[config.mk]
export PLATFORM = asap7
export DESIGN_NAME = debounce_scan_ctrl
export DESIGN_NICKNAME = d
export VERILOG_FILES = /design/src/rtl/debounce_scan_pkg.sv /design/src/rtl/scan_state_table.sv /design/src/rtl/debounce_scan_ctrl.sv
export SDC_FILE = /design/constraint.sdc
export NUM_CORES = 1
export LEC_CHECK = 0
export BUFFER_PORTS_ARGS = -buffer_cell BUFx2_ASAP7_75t_R
export CORE_MARGIN = 2.5
export CORE_UTILIZATION = 30
export CORNER = TC
export CTS_BUF_LIST = BUFx8_ASAP7_75t_R
export CTS_CLUSTER_SIZE = 25
export DETAILED_ROUTE_END_ITERATION = 10
export GPL_TIMING_DRIVEN = 0
export PLACE_DENSITY = 0.46
export SYNTH_ARGS = -nofsm -noshare
export SYNTH_HDL_FRONTEND = slang
export SYNTH_SLANG_ARGS = --single-unit
[constraint.sdc]
# times in ps, capacitances in fF
create_clock -name clk -period 380 [get_ports clk]
set_clock_uncertainty 5 [all_clocks]
set_input_delay 57 -clock clk [delete_from_list [all_inputs] [get_ports clk]]
set_output_delay 57 -clock clk [all_outputs]
set_load 2 [all_outputs]
[src/rtl/debounce_scan_pkg.sv]
// Shared widths, FSM encoding and event record for the debouncer scan controller.
package debounce_scan_pkg;
   localparam int ADDR_W  = 3;
   localparam int DATA_W  = 8;
   localparam int MAX_DEV = 8;

   localparam logic [2:0] S_IDLE    = 3'd0;
   localparam logic [2:0] S_SETTLE  = 3'd1;
   localparam logic [2:0] S_CAPTURE = 3'd2;
   localparam logic [2:0] S_REPORT  = 3'd3;
   localparam logic [2:0] S_GAP     = 3'd4;

   typedef struct packed {
      logic [ADDR_W-1:0] addr;
      logic [DATA_W-1:0] data;
      logic [DATA_W-1:0] changed;
   } scan_ev_t;

   function automatic int max2(input int a, input int b);
      return (a > b) ? a : b;
   endfunction
endpackage

[src/rtl/scan_state_table.sv]
// Last-seen byte per device plus a primed flag; one write port, two async read ports.
module scan_state_table
   import debounce_scan_pkg::*;
(
   input  logic              clk,
   input  logic              rst,
   input  logic              we,
   input  logic [ADDR_W-1:0] waddr,
   input  logic [DATA_W-1:0] wdata,
   input  logic [ADDR_W-1:0] caddr,
   output logic [DATA_W-1:0] cdata,
   output logic              cvalid,
   input  logic [ADDR_W-1:0] raddr,
   output logic [DATA_W-1:0] rdata,
   output logic              rvalid
);
   logic [MAX_DEV-1:0][DATA_W-1:0] mem_q, mem_d;
   logic [MAX_DEV-1:0]             vld_q, vld_d;

   always_comb begin
      mem_d = mem_q;
      vld_d = vld_q;
      if (we) begin
         mem_d[waddr] = wdata;
         vld_d[waddr] = 1'b1;
      end
   end

   always_ff @(posedge clk) begin
      if (rst) begin
         mem_q <= '0;
         vld_q <= '0;
      end else begin
         mem_q <= mem_d;
         vld_q <= vld_d;
      end
   end

   assign cdata  = mem_q[caddr];
   assign cvalid = vld_q[caddr];
   assign rdata  = mem_q[raddr];
   assign rvalid = vld_q[raddr];
endmodule

[src/rtl/debounce_scan_ctrl.sv]
// Round-robin poller for a bank of debouncers: select, settle, capture, and report
// bytes that differ from the last value seen for that device.
module debounce_scan_ctrl
   import debounce_scan_pkg::*;
#(
   parameter int NUM_DEV       = 8,
   parameter int SETTLE_CYCLES = 4,
   parameter int SCAN_GAP      = 16
) (
   input  logic              clk,
   input  logic              rst,
   input  logic              en,
   output logic [ADDR_W-1:0] aBus,
   input  logic [DATA_W-1:0] data_in,
   output logic              ev_valid,
   input  logic              ev_ready,
   output logic [ADDR_W-1:0] ev_addr,
   output logic [DATA_W-1:0] ev_data,
   output logic [DATA_W-1:0] ev_changed,
   input  logic [ADDR_W-1:0] rd_addr,
   output logic [DATA_W-1:0] rd_data,
   output logic              busy,
   output logic              sweep_done
);
   localparam int CNT_W = $clog2(max2(SETTLE_CYCLES, SCAN_GAP) + 1);
   localparam logic [CNT_W-1:0]  SETTLE_LAST = CNT_W'(SETTLE_CYCLES - 1);
   localparam logic [CNT_W-1:0]  GAP_LAST    = CNT_W'((SCAN_GAP > 0) ? SCAN_GAP - 1 : 0);
   localparam logic [ADDR_W-1:0] LAST_IDX    = ADDR_W'(NUM_DEV - 1);
   localparam logic [ADDR_W:0]   NUM_DEV_L   = NUM_DEV[ADDR_W:0];

   logic [2:0]        state_q, state_d;
   logic [ADDR_W-1:0] idx_q, idx_d;
   logic [ADDR_W-1:0] abus_q, abus_d;
   logic [CNT_W-1:0]  cnt_q, cnt_d;
   logic              ev_valid_q, ev_valid_d;
   scan_ev_t          ev_q, ev_d;
   logic              sweep_done_q, sweep_done_d;
   logic              advance;

   logic              tbl_we;
   logic [DATA_W-1:0] tbl_cdata, tbl_rdata;
   logic              tbl_cvalid, tbl_rvalid;

   scan_state_table u_table (
      .clk    (clk),
      .rst    (rst),
      .we     (tbl_we),
      .waddr  (idx_q),
      .wdata  (data_in),
      .caddr  (idx_q),
      .cdata  (tbl_cdata),
      .cvalid (tbl_cvalid),
      .raddr  (rd_addr),
      .rdata  (tbl_rdata),
      .rvalid (tbl_rvalid)
   );

   always_comb begin
      state_d      = state_q;
      idx_d        = idx_q;
      cnt_d        = cnt_q;
      ev_valid_d   = ev_valid_q;
      ev_d         = ev_q;
      sweep_done_d = 1'b0;
      tbl_we       = 1'b0;
      advance      = 1'b0;

      case (state_q)
         S_IDLE: begin
            if (en) begin
               state_d = S_SETTLE;
               cnt_d   = '0;
            end
         end
         S_SETTLE: begin
            if (cnt_q == SETTLE_LAST) begin
               state_d = S_CAPTURE;
               cnt_d   = '0;
            end else begin
               cnt_d = cnt_q + CNT_W'(1);
            end
         end
         S_CAPTURE: begin
            // First visit after reset primes the entry silently.
            if (!tbl_cvalid) begin
               tbl_we  = 1'b1;
               advance = 1'b1;
            end else if (tbl_cdata != data_in) begin
               tbl_we        = 1'b1;
               ev_valid_d    = 1'b1;
               ev_d.addr     = idx_q;
               ev_d.data     = data_in;
               ev_d.changed  = data_in ^ tbl_cdata;
               state_d       = S_REPORT;
            end else begin
               advance = 1'b1;
            end
         end
         S_REPORT: begin
            if (ev_valid_q && ev_ready) begin
               ev_valid_d = 1'b0;
               advance    = 1'b1;
            end
         end
         S_GAP: begin
            if (!en) begin
               state_d = S_IDLE;
               cnt_d   = '0;
            end else if (cnt_q == GAP_LAST) begin
               state_d = S_SETTLE;
               cnt_d   = '0;
            end else begin
               cnt_d = cnt_q + CNT_W'(1);
            end
         end
         default: begin
            state_d = S_IDLE;
            cnt_d   = '0;
         end
      endcase

      if (advance) begin
         cnt_d = '0;
         if (idx_q == LAST_IDX) begin
            idx_d        = '0;
            sweep_done_d = 1'b1;
            if (SCAN_GAP > 0) state_d = S_GAP;
            else              state_d = en ? S_SETTLE : S_IDLE;
         end else begin
            idx_d   = idx_q + ADDR_W'(1);
            state_d = en ? S_SETTLE : S_IDLE;
         end
      end

      // aBus follows idx only once a device is selected; it parks on the last one otherwise.
      abus_d = (state_d == S_SETTLE) ? idx_d : abus_q;
   end

   always_ff @(posedge clk) begin
      if (rst) begin
         state_q      <= S_IDLE;
         idx_q        <= '0;
         abus_q       <= '0;
         cnt_q        <= '0;
         ev_valid_q   <= 1'b0;
         ev_q         <= '0;
         sweep_done_q <= 1'b0;
      end else begin
         state_q      <= state_d;
         idx_q        <= idx_d;
         abus_q       <= abus_d;
         cnt_q        <= cnt_d;
         ev_valid_q   <= ev_valid_d;
         ev_q         <= ev_d;
         sweep_done_q <= sweep_done_d;
      end
   end

   assign aBus       = abus_q;
   assign ev_valid   = ev_valid_q;
   assign ev_addr    = ev_q.addr;
   assign ev_data    = ev_q.data;
   assign ev_changed = ev_q.changed;
   assign busy       = (state_q != S_IDLE);
   assign sweep_done = sweep_done_q;
   assign rd_data    = (({1'b0, rd_addr} < NUM_DEV_L) && tbl_rvalid) ? tbl_rdata : '0;
endmodule

==> summary.md, run 1 <==
| Metric | Value |
|---|---|
| CP endpoint kind | `register` |
| Wirelength per Cell | `2.79 um` |
| H-tree depth | `3` |
| Placer congestion estimate | `between 0.5 and 0.6` |
| Crit path depth | `13` |
| Post-route clock period utilization | `113%` |
| Syn. warnings | `1` |
| WL M2 | `around 1200 um` |
| Seq/Total Area, Yosys | `between 30% and 40%` |
| Worst Max-Slew Pin Slew | `79.3 ps` |
| Diode count | `0` |
| Placement Cell Area | `100 um^2` |
| Final hold viol count | `0` |
| Drt initial violations | `199` |
| Worst Hold Class | `input port to register` |
| Layout cell share with drive strength beyond 1 | `approximately two fifths` |
| Area delta synth->final | `15.7%` |
| First-pass GRT wire length | `slightly below 4000 um` |
| Drt pass-1 iters | `4` |
| Failing checks | `negative setup slack` |
| Clock sink count | `107` |
| Slowest stage delay, CP | `approximately 56 ps` |
| Headroom to the max-slew limit | `between 70% and 80%` |
| Hold depth | `2` |
| CTS Buf Count | `9` |
| Delay-heaviest family, CP | `simple AND/OR/NAND/NOR gates` |
| RSZ-0062 raised after global routing | `true` |
| Worst-Skew Late Latency | `58 ps` |
| Die height | `approximately 23 um` |
| DRT Wirelength | `between 2000 and 3000 um` |
| Worst path most repeated cell | `BUFx12f` |
| Initial Util | `around 31%` |
| Crit path DAT | `~480 ps` |
| Power per cell area | `roughly 5800 mW/mm^2` |
| Filler cells | `roughly 1,400` |
| Commonest non-fill, non-tap cell in the layout | `NAND2x1` |
| Static leakage | `around 120 nW` |
| Fmax | `2330 MHz` |
| M4 WL | `236 um` |
| Mapped cell area | `92.4 um^2` |
| Total negative slack | `-3934 ps` |
| Syn_nets | `approximately 770` |
| Fin crit period | `429 ps` |
| Final setup fails | `~110` |
| CTS clock-pin slew for the worst setup and hold paths | `between 20 and 25 ps` |
| Crit path buffers/inverters | `4` |
| Crit path kind | `register to register` |
| Crit path cell chain | `BUFx12 > BUFx12f > NOR2x1 > AO21x1 > AO32x1 > OR3x1 > AOI22x1 > AND5x2 > OR4x1 > BUFx6f > BUFx12f > NAND2x1 > OA211x2` |
| Nets | `roughly 860` |
| FF-to-FF path depth | `13` |
| PortBufs | `44` |
| TritonCTS clock tree | `done` |
| Vias in the first global route | `~6,300` |
| Via count | `approximately 7,300` |
| Synth area leader | `DFFHQNx1` |
| WP data required | `about 430 ps` |
| Worst setup SP type | `register` |
| Die width | `22.6 um` |
| Outcome | `finished, violations left` |
| Top-area cell type share of the netlist area | `roughly 34%` |
| Fin. max-slew vios | `0` |
| Main area contributors after synthesis | `DFFHQNx1 (34%), OA211x2 (17%), NAND2x1 (14%)` |
| Post-route ant nets | `0` |
| Root buf cell | `BUFx8` |
| Most frequent cells in the layout | `NAND2x1 (145), OA211x2 (131), DFFHQNx1 (106), BUFx2 (82), INVx1 (77)` |
| Post-DR vias/cell | `approximately 7.4` |
| HPWL after DPL | `a little over 2000 um` |
| Clock Path Buffers | `2` |
| Slowest CP cell | `DFFHQNx1` |
| Largest net degree at the start of global routing | `19` |
| CP max FO | `10` |
| Fin area | `approximately 110 um^2` |
| Rows | `between 60 and 70` |
| Residual DRC | `0` |
| Gr ovfl total | `0` |
| Unique masters post-synth | `36` |
| GR Util All Layers | `between 6 and 7%` |
| Wire length on M3 | `between 1000 and 1500 um` |
| I/O Pins | `48` |
| Max-cap violations | `0` |
| Maximum vdd ir drop | `1.63 mV` |
| Avg Cell Area, Syn | `between 0.1 and 0.15 um^2` |
| Core area | `302 um^2` |
| Synthesis-stage register bit count | `107` |
| Final worst slack | `-49.4 ps` |
| Die Area | `between 500 and 600 um^2` |
| Synth Instances | `roughly 750` |
==> per-layer routing <==
| layer | part of all wire, % | up-vias | track usage [%] |
|---|---|---|---|
| M1 | - | 2768 | - |
| M2 | 44 | 4036 | 15.3 |
| M3 | 46 | 420 | 11.8 |
| M4 | 8.6 | 32 | 1.96 |
| M5 | 1.9 | 0 | 1.36 |
| M6 | 0 | 0 | 0 |
| M7 | 0 | - | 0 |
==> per-stage QoR <==
stage / hold slack [ps] / cells / total power [mW] / setup WS, ps / util, %
3_5_place_dp: 49.0 / 926 / 0.405 / -58.7 / 33.2
5_1_grt: 17.8 / 979 / 0.633 / -61.2 / 35.4
2_1_floorplan: 46.9 / 754 / 0.389 / -12.4 / -
3_3_place_gp: 48.4 / 926 / 0.404 / -59.6 / 33.2
6_report: 17.8 / 979 / 0.619 / -49.4 / 35.4
4_1_cts: 16.4 / 958 / 0.621 / -48.0 / 34.7
==> final timing paths <==
kind / startpoint / end / slack (ps)
min: rst / aBus[0] / 18
max: idx_q[1] / u_table.mem_q[31] / -49
min reg2reg: u_table.vld_q[3] / u_table.vld_q[3] / 48
max reg2reg: idx_q[1] / u_table.mem_q[31] / -49
==> cell usage after synthesis, drive strengths merged <==
| cell | n |
|---|---|
| AO21 | 48 |
| AOI22 | 4 |
| OA221 | 1 |
| OR2 | 5 |
| OAI21 | 11 |
| OAI22 | 1 |
| XNOR2 | 5 |
| BUF | 70 |
| AND3 | 9 |
| AO32 | 10 |
| AOI211 | 1 |
| DFFHQN | 107 |
| OR4 | 7 |
| NAND2 | 148 |
| AOI21 | 9 |
| NOR2 | 38 |
| OA21 | 7 |
| AO22 | 1 |
| AND2 | 22 |
| OA211 | 131 |
| AO221 | 2 |
| AND5 | 2 |
| NOR3 | 1 |
| OR3 | 24 |
| XOR2 | 1 |
| AND4 | 6 |
| OR5 | 4 |
| INV | 79 |
==> registers in the layout, indices dropped and copies added, names as in the netlist <==
register and cells:
ev_data 8, sweep_done 1, u_table.vld_q 8, state_q 3, idx_q 3, cnt_q 5
u_table.mem_q 64, aBus 3, ev_addr 3, ev_valid 1, ev_changed 8
==> cells by family (layout without fill, tap and decap cells) <==
family | Yosys count | after routing | share of synthesized area [%]
simple gates | 266 | 266 | 25.9
compound gates | 226 | 226 | 27.3
buf+inv | 149 | 246 | 12.0
flops | 107 | 107 | 33.8
xor+xnor | 6 | 6 | 1.04
==> where the power goes <==
| group | internal (mW) | switching (mW) |
|---|---|---|
| clock network | 0.0993 | 0.128 |
| logic | 0.0234 | 0.0347 |
| registers | 0.332 | 0.000749 |
==> cell type report <==
cell class	instances	area, um^2	area share, %
repair buffers	81	7.09	6.62
clock buffers	10	1.75	1.64
clock inverters	6	0.802	0.750
well taps	128	3.73	3.49
multi-input cells	498	50.3	47.1
plain buffers	70	8.54	7.99
flip-flops and latches	107	31.2	29.2
inverters	79	3.50	3.27
==> repair_timing <==
| action | 4_1_cts | 5_1_grt |
|---|---|---|
| gates cloned | 2 | 1 |
| endpoints found under the setup margin | 107 | 107 |
| pin swaps | 18 | 5 |
| hold buffers | 0 | 0 |
| resized for setup | 16 | 1 |
| setup buffers | 14 | 20 |
Note: power is estimated with default switching activity, not from simulation.
==> run 2, diff against run 1 <==
--- a/config.mk
+++ b/config.mk
@@ -5,15 +5,15 @@
 export SDC_FILE = /design/constraint.sdc
 export NUM_CORES = 1
 export LEC_CHECK = 0
-export BUFFER_PORTS_ARGS = -buffer_cell BUFx2_ASAP7_75t_R
 export CORE_MARGIN = 2.5
 export CORE_UTILIZATION = 30
 export CORNER = TC
 export CTS_BUF_LIST = BUFx8_ASAP7_75t_R
 export CTS_CLUSTER_SIZE = 25
 export DETAILED_ROUTE_END_ITERATION = 10
+export DONT_BUFFER_PORTS = 1
 export GPL_TIMING_DRIVEN = 0
-export PLACE_DENSITY = 0.46
+export PLACE_DENSITY = 0.45
 export SYNTH_ARGS = -nofsm -noshare
 export SYNTH_HDL_FRONTEND = slang
 export SYNTH_SLANG_ARGS = --single-unit
==> constraint.sdc (replaced) <==
# times in ps, capacitances in fF
create_clock -name clk -period 375 [get_ports clk]
set_clock_uncertainty 5 [all_clocks]
set_input_delay 56.25 -clock clk [delete_from_list [all_inputs] [get_ports clk]]
set_output_delay 56.25 -clock clk [all_outputs]
set_load 2 [all_outputs]
==> run 2 against run 1 <==
The flow still finishes with violations (negative setup slack). Highest routed layer unchanged. Clock power fell by 5%. Core utilization fell by 1.5 points. Maximum frequency fell by 1.5%. Hold slack got worse by 4.3 ps. Cell area fell by 4.1%. Die area did not move. Sequential power rose by 2%.
==> summary.md, run 2 (synthesized netlist as in run 1, its figures left out) <==
| Metric | Value |
|---|---|
| Area delta synth->final | `11.0%` |
| Vias in the first global route | `6,171` |
| Post-route ant nets | `0` |
| Worst Hold Class | `input port to register` |
| Total negative slack | `-4742 ps` |
| Headroom to the max-slew limit | `roughly three quarters` |
| Crit. Startpoint | `idx_q[1]` |
| RSZ-0062 raised after global routing | `true` |
| Crit path buffers/inverters | `4` |
| CP endpoint kind | `register` |
| Crit path cell chain | `BUFx12 > BUFx12f > NOR2x1 > AO21x1 > AO32x1 > OR3x1 > AOI22x1 > AND5x2 > OR4x1 > BUFx6f > BUFx12f > NAND2x1 > OA211x2` |
| GR Util All Layers | `about 6.3%` |
| Crit path depth | `13` |
| Nets | `roughly 800` |
| Switching share of power | `a little over a quarter` |
| First-pass GRT wire length | `approximately 4000 um` |
| H-tree depth | `3` |
| Maximum vdd ir drop | `~2.1 mV` |
| Reg-to-Reg End | `u_table.mem_q[31]` |
| WP data required | `423 ps` |
| Die width | `approximately 23 um` |
| Fin. max-slew vios | `0` |
| TritonCTS clock tree | `done` |
| Fmax | `~2300 MHz` |
| Placer congestion estimate | `~0.57` |
| Die Area | `roughly 500 um^2` |
| Layout cell share with drive strength beyond 1 | `36.5%` |
| Crit path DAT | `484 ps` |
| Filler cells | `1,482` |
| Clk pwr share | `between 30 and 40%` |
| Largest net degree at the start of global routing | `18` |
| Post-route clock period utilization | `116%` |
| Net Switching | `~0.16 mW` |
| Residual DRC | `0` |
| Drt pass-1 iters | `4` |
| Footprint of the multi-input gates | `50.4 um^2` |
| Worst-Skew Late Latency | `slightly below 60 ps` |
| Hold Buf Count CTS | `0` |
| Delay-heaviest family, CP | `simple AND/OR/NAND/NOR gates` |
| Placed insts | `roughly 880` |
| Comb power frac | `approximately 9%` |
| Most frequent cells in the layout | `NAND2x1 (145), OA211x2 (131), DFFHQNx1 (106), INVx1 (79), AO21x1 (48)` |
| Clock sink count | `about 110` |
| Critical path endpoint | `u_table.mem_q[31]` |
| Non-filler cells, final | `922` |
| Failing checks | `negative setup slack` |
| Drt initial violations | `around 180` |
| CP max FO | `10` |
| Static leakage | `between 100 and 150 nW` |
| FF-to-FF path depth | `13` |
| Initial Util | `30.6%` |
| Crit path kind | `register to register` |
| Fin crit period | `approximately 440 ps` |
| Worst path most repeated cell | `BUFx12f` |
| PortBufs | `0` |
| Clock Path Buffers | `2` |
| Slowest CP cell | `DFFHQNx1` |
| Core Util, Final | `~34%` |
| Worst R2R Setup Slack | `-61 ps` |
| HPWL after DPL | `between 2000 and 2500 um` |
| Max FFs per register | `64` |
| FF/Latch Area | `~31 um^2` |
| Final setup fails | `107` |
| Biggest register | `u_table.mem_q` |
| Gr ovfl total | `0` |
| Slowest stage delay, CP | `55 ps` |
| Diode count | `0` |
| Post-DR vias/cell | `~7.7` |
| Outcome | `finished, violations left` |
| Int Pwr | `~0.45 mW` |
| Rows | `64` |
| Wirelength per Cell | `slightly below 3 um` |
| Worst Max-Slew Pin Slew | `76.3 ps` |
| Max-cap violations | `0` |
| Via count | `around 7,100` |
| Worst r2r src | `idx_q[1]` |
| I/O Pins | `48` |
| Power per cell area | `between 5000 and 6000 mW/mm^2` |
| Core area | `about 300 um^2` |
| CTS Buf Count | `9` |
| Final hold slack | `about 13 ps` |
| Commonest non-fill, non-tap cell in the layout | `NAND2x1` |
| Final hold viol count | `0` |
| CTS clock-pin slew for the worst setup and hold paths | `21 ps` |
| Die height | `between 20 and 25 um` |
| Final worst slack | `-61.0 ps` |
| DRT Wirelength | `approximately 2700 um` |
| Worst setup SP type | `register` |
| Sequential share of power | `a little under three fifths` |
| Root buf cell | `BUFx8` |
| Overall power | `approximately 0.61 mW` |
-- run 2: cell types whose count changed in the layout (fill, tap and decap cells not counted), sizes merged --
cell     change
INV          +2
CKINVDC      -1
BUF         -58
-- run 2: worst min-delay path by stage --
stage	startpoint	end	slack, ps	depth (start not counted)
final	rst	aBus[0]	13	2
after global routing	rst	aBus[0]	13	2
after CTS	rst	aBus[0]	12	2
after detailed placement	u_table.vld_q[6]	u_table.vld_q[6]	49	1
after global placement	u_table.vld_q[3]	u_table.vld_q[3]	49	1
after floorplan	u_table.vld_q[2]	u_table.vld_q[2]	47	1
-- run 2: area by class of cell --
| cell class | count | share of cell area [%] |
|---|---|---|
| inverters | 79 | 3.43 |
| clock inverters | 7 | 0.540 |
| repair buffers | 24 | 2.79 |
| clock buffers | 9 | 1.54 |
| multi-input cells | 498 | 49.1 |
| plain buffers | 70 | 8.49 |
| well taps | 128 | 3.64 |
| flip-flops and latches | 107 | 30.4 |
-- run 2: power by group through the flow --
stage / clock, mW / sequential (mW) / combinational [mW]
floorplan: 0 / 0.352 / 0.0427
global placement: 0 / 0.352 / 0.0533
detailed placement: 0 / 0.352 / 0.0534
CTS: 0.218 / 0.338 / 0.0539
global route: 0.227 / 0.337 / 0.0565
finish: 0.215 / 0.338 / 0.0538
-- run 2: through the flow --
stage	area [um^2]	setup slack (ps)
floorplan	93.3	-17.4
global placement	97.1	-63.6
detailed placement	97.1	-66.6
CTS	102	-55.2
global route	103	-67.5
finish	103	-61.0
-- run 2: what timing repair did --
action	4_1_cts	5_1_grt
resized for setup	24	3
setup buffers	16	3
endpoints found under the setup margin	107	107
cloned	4	1
pin swaps	15	2
-- run 2: metal layers --
layer | share of wire [%] | up-vias | GRT usage, % | wire [um]
M7 | 0 | - | 0 | 0
M6 | 0 | 0 | 0 | 0
M5 | 2.4 | 0 | 1.54 | 65
M4 | 8.3 | 38 | 1.78 | 228
M3 | 46 | 398 | 12.2 | 1260
M2 | 43 | 3980 | 15.1 | 1190
M1 | - | 2654 | - | -
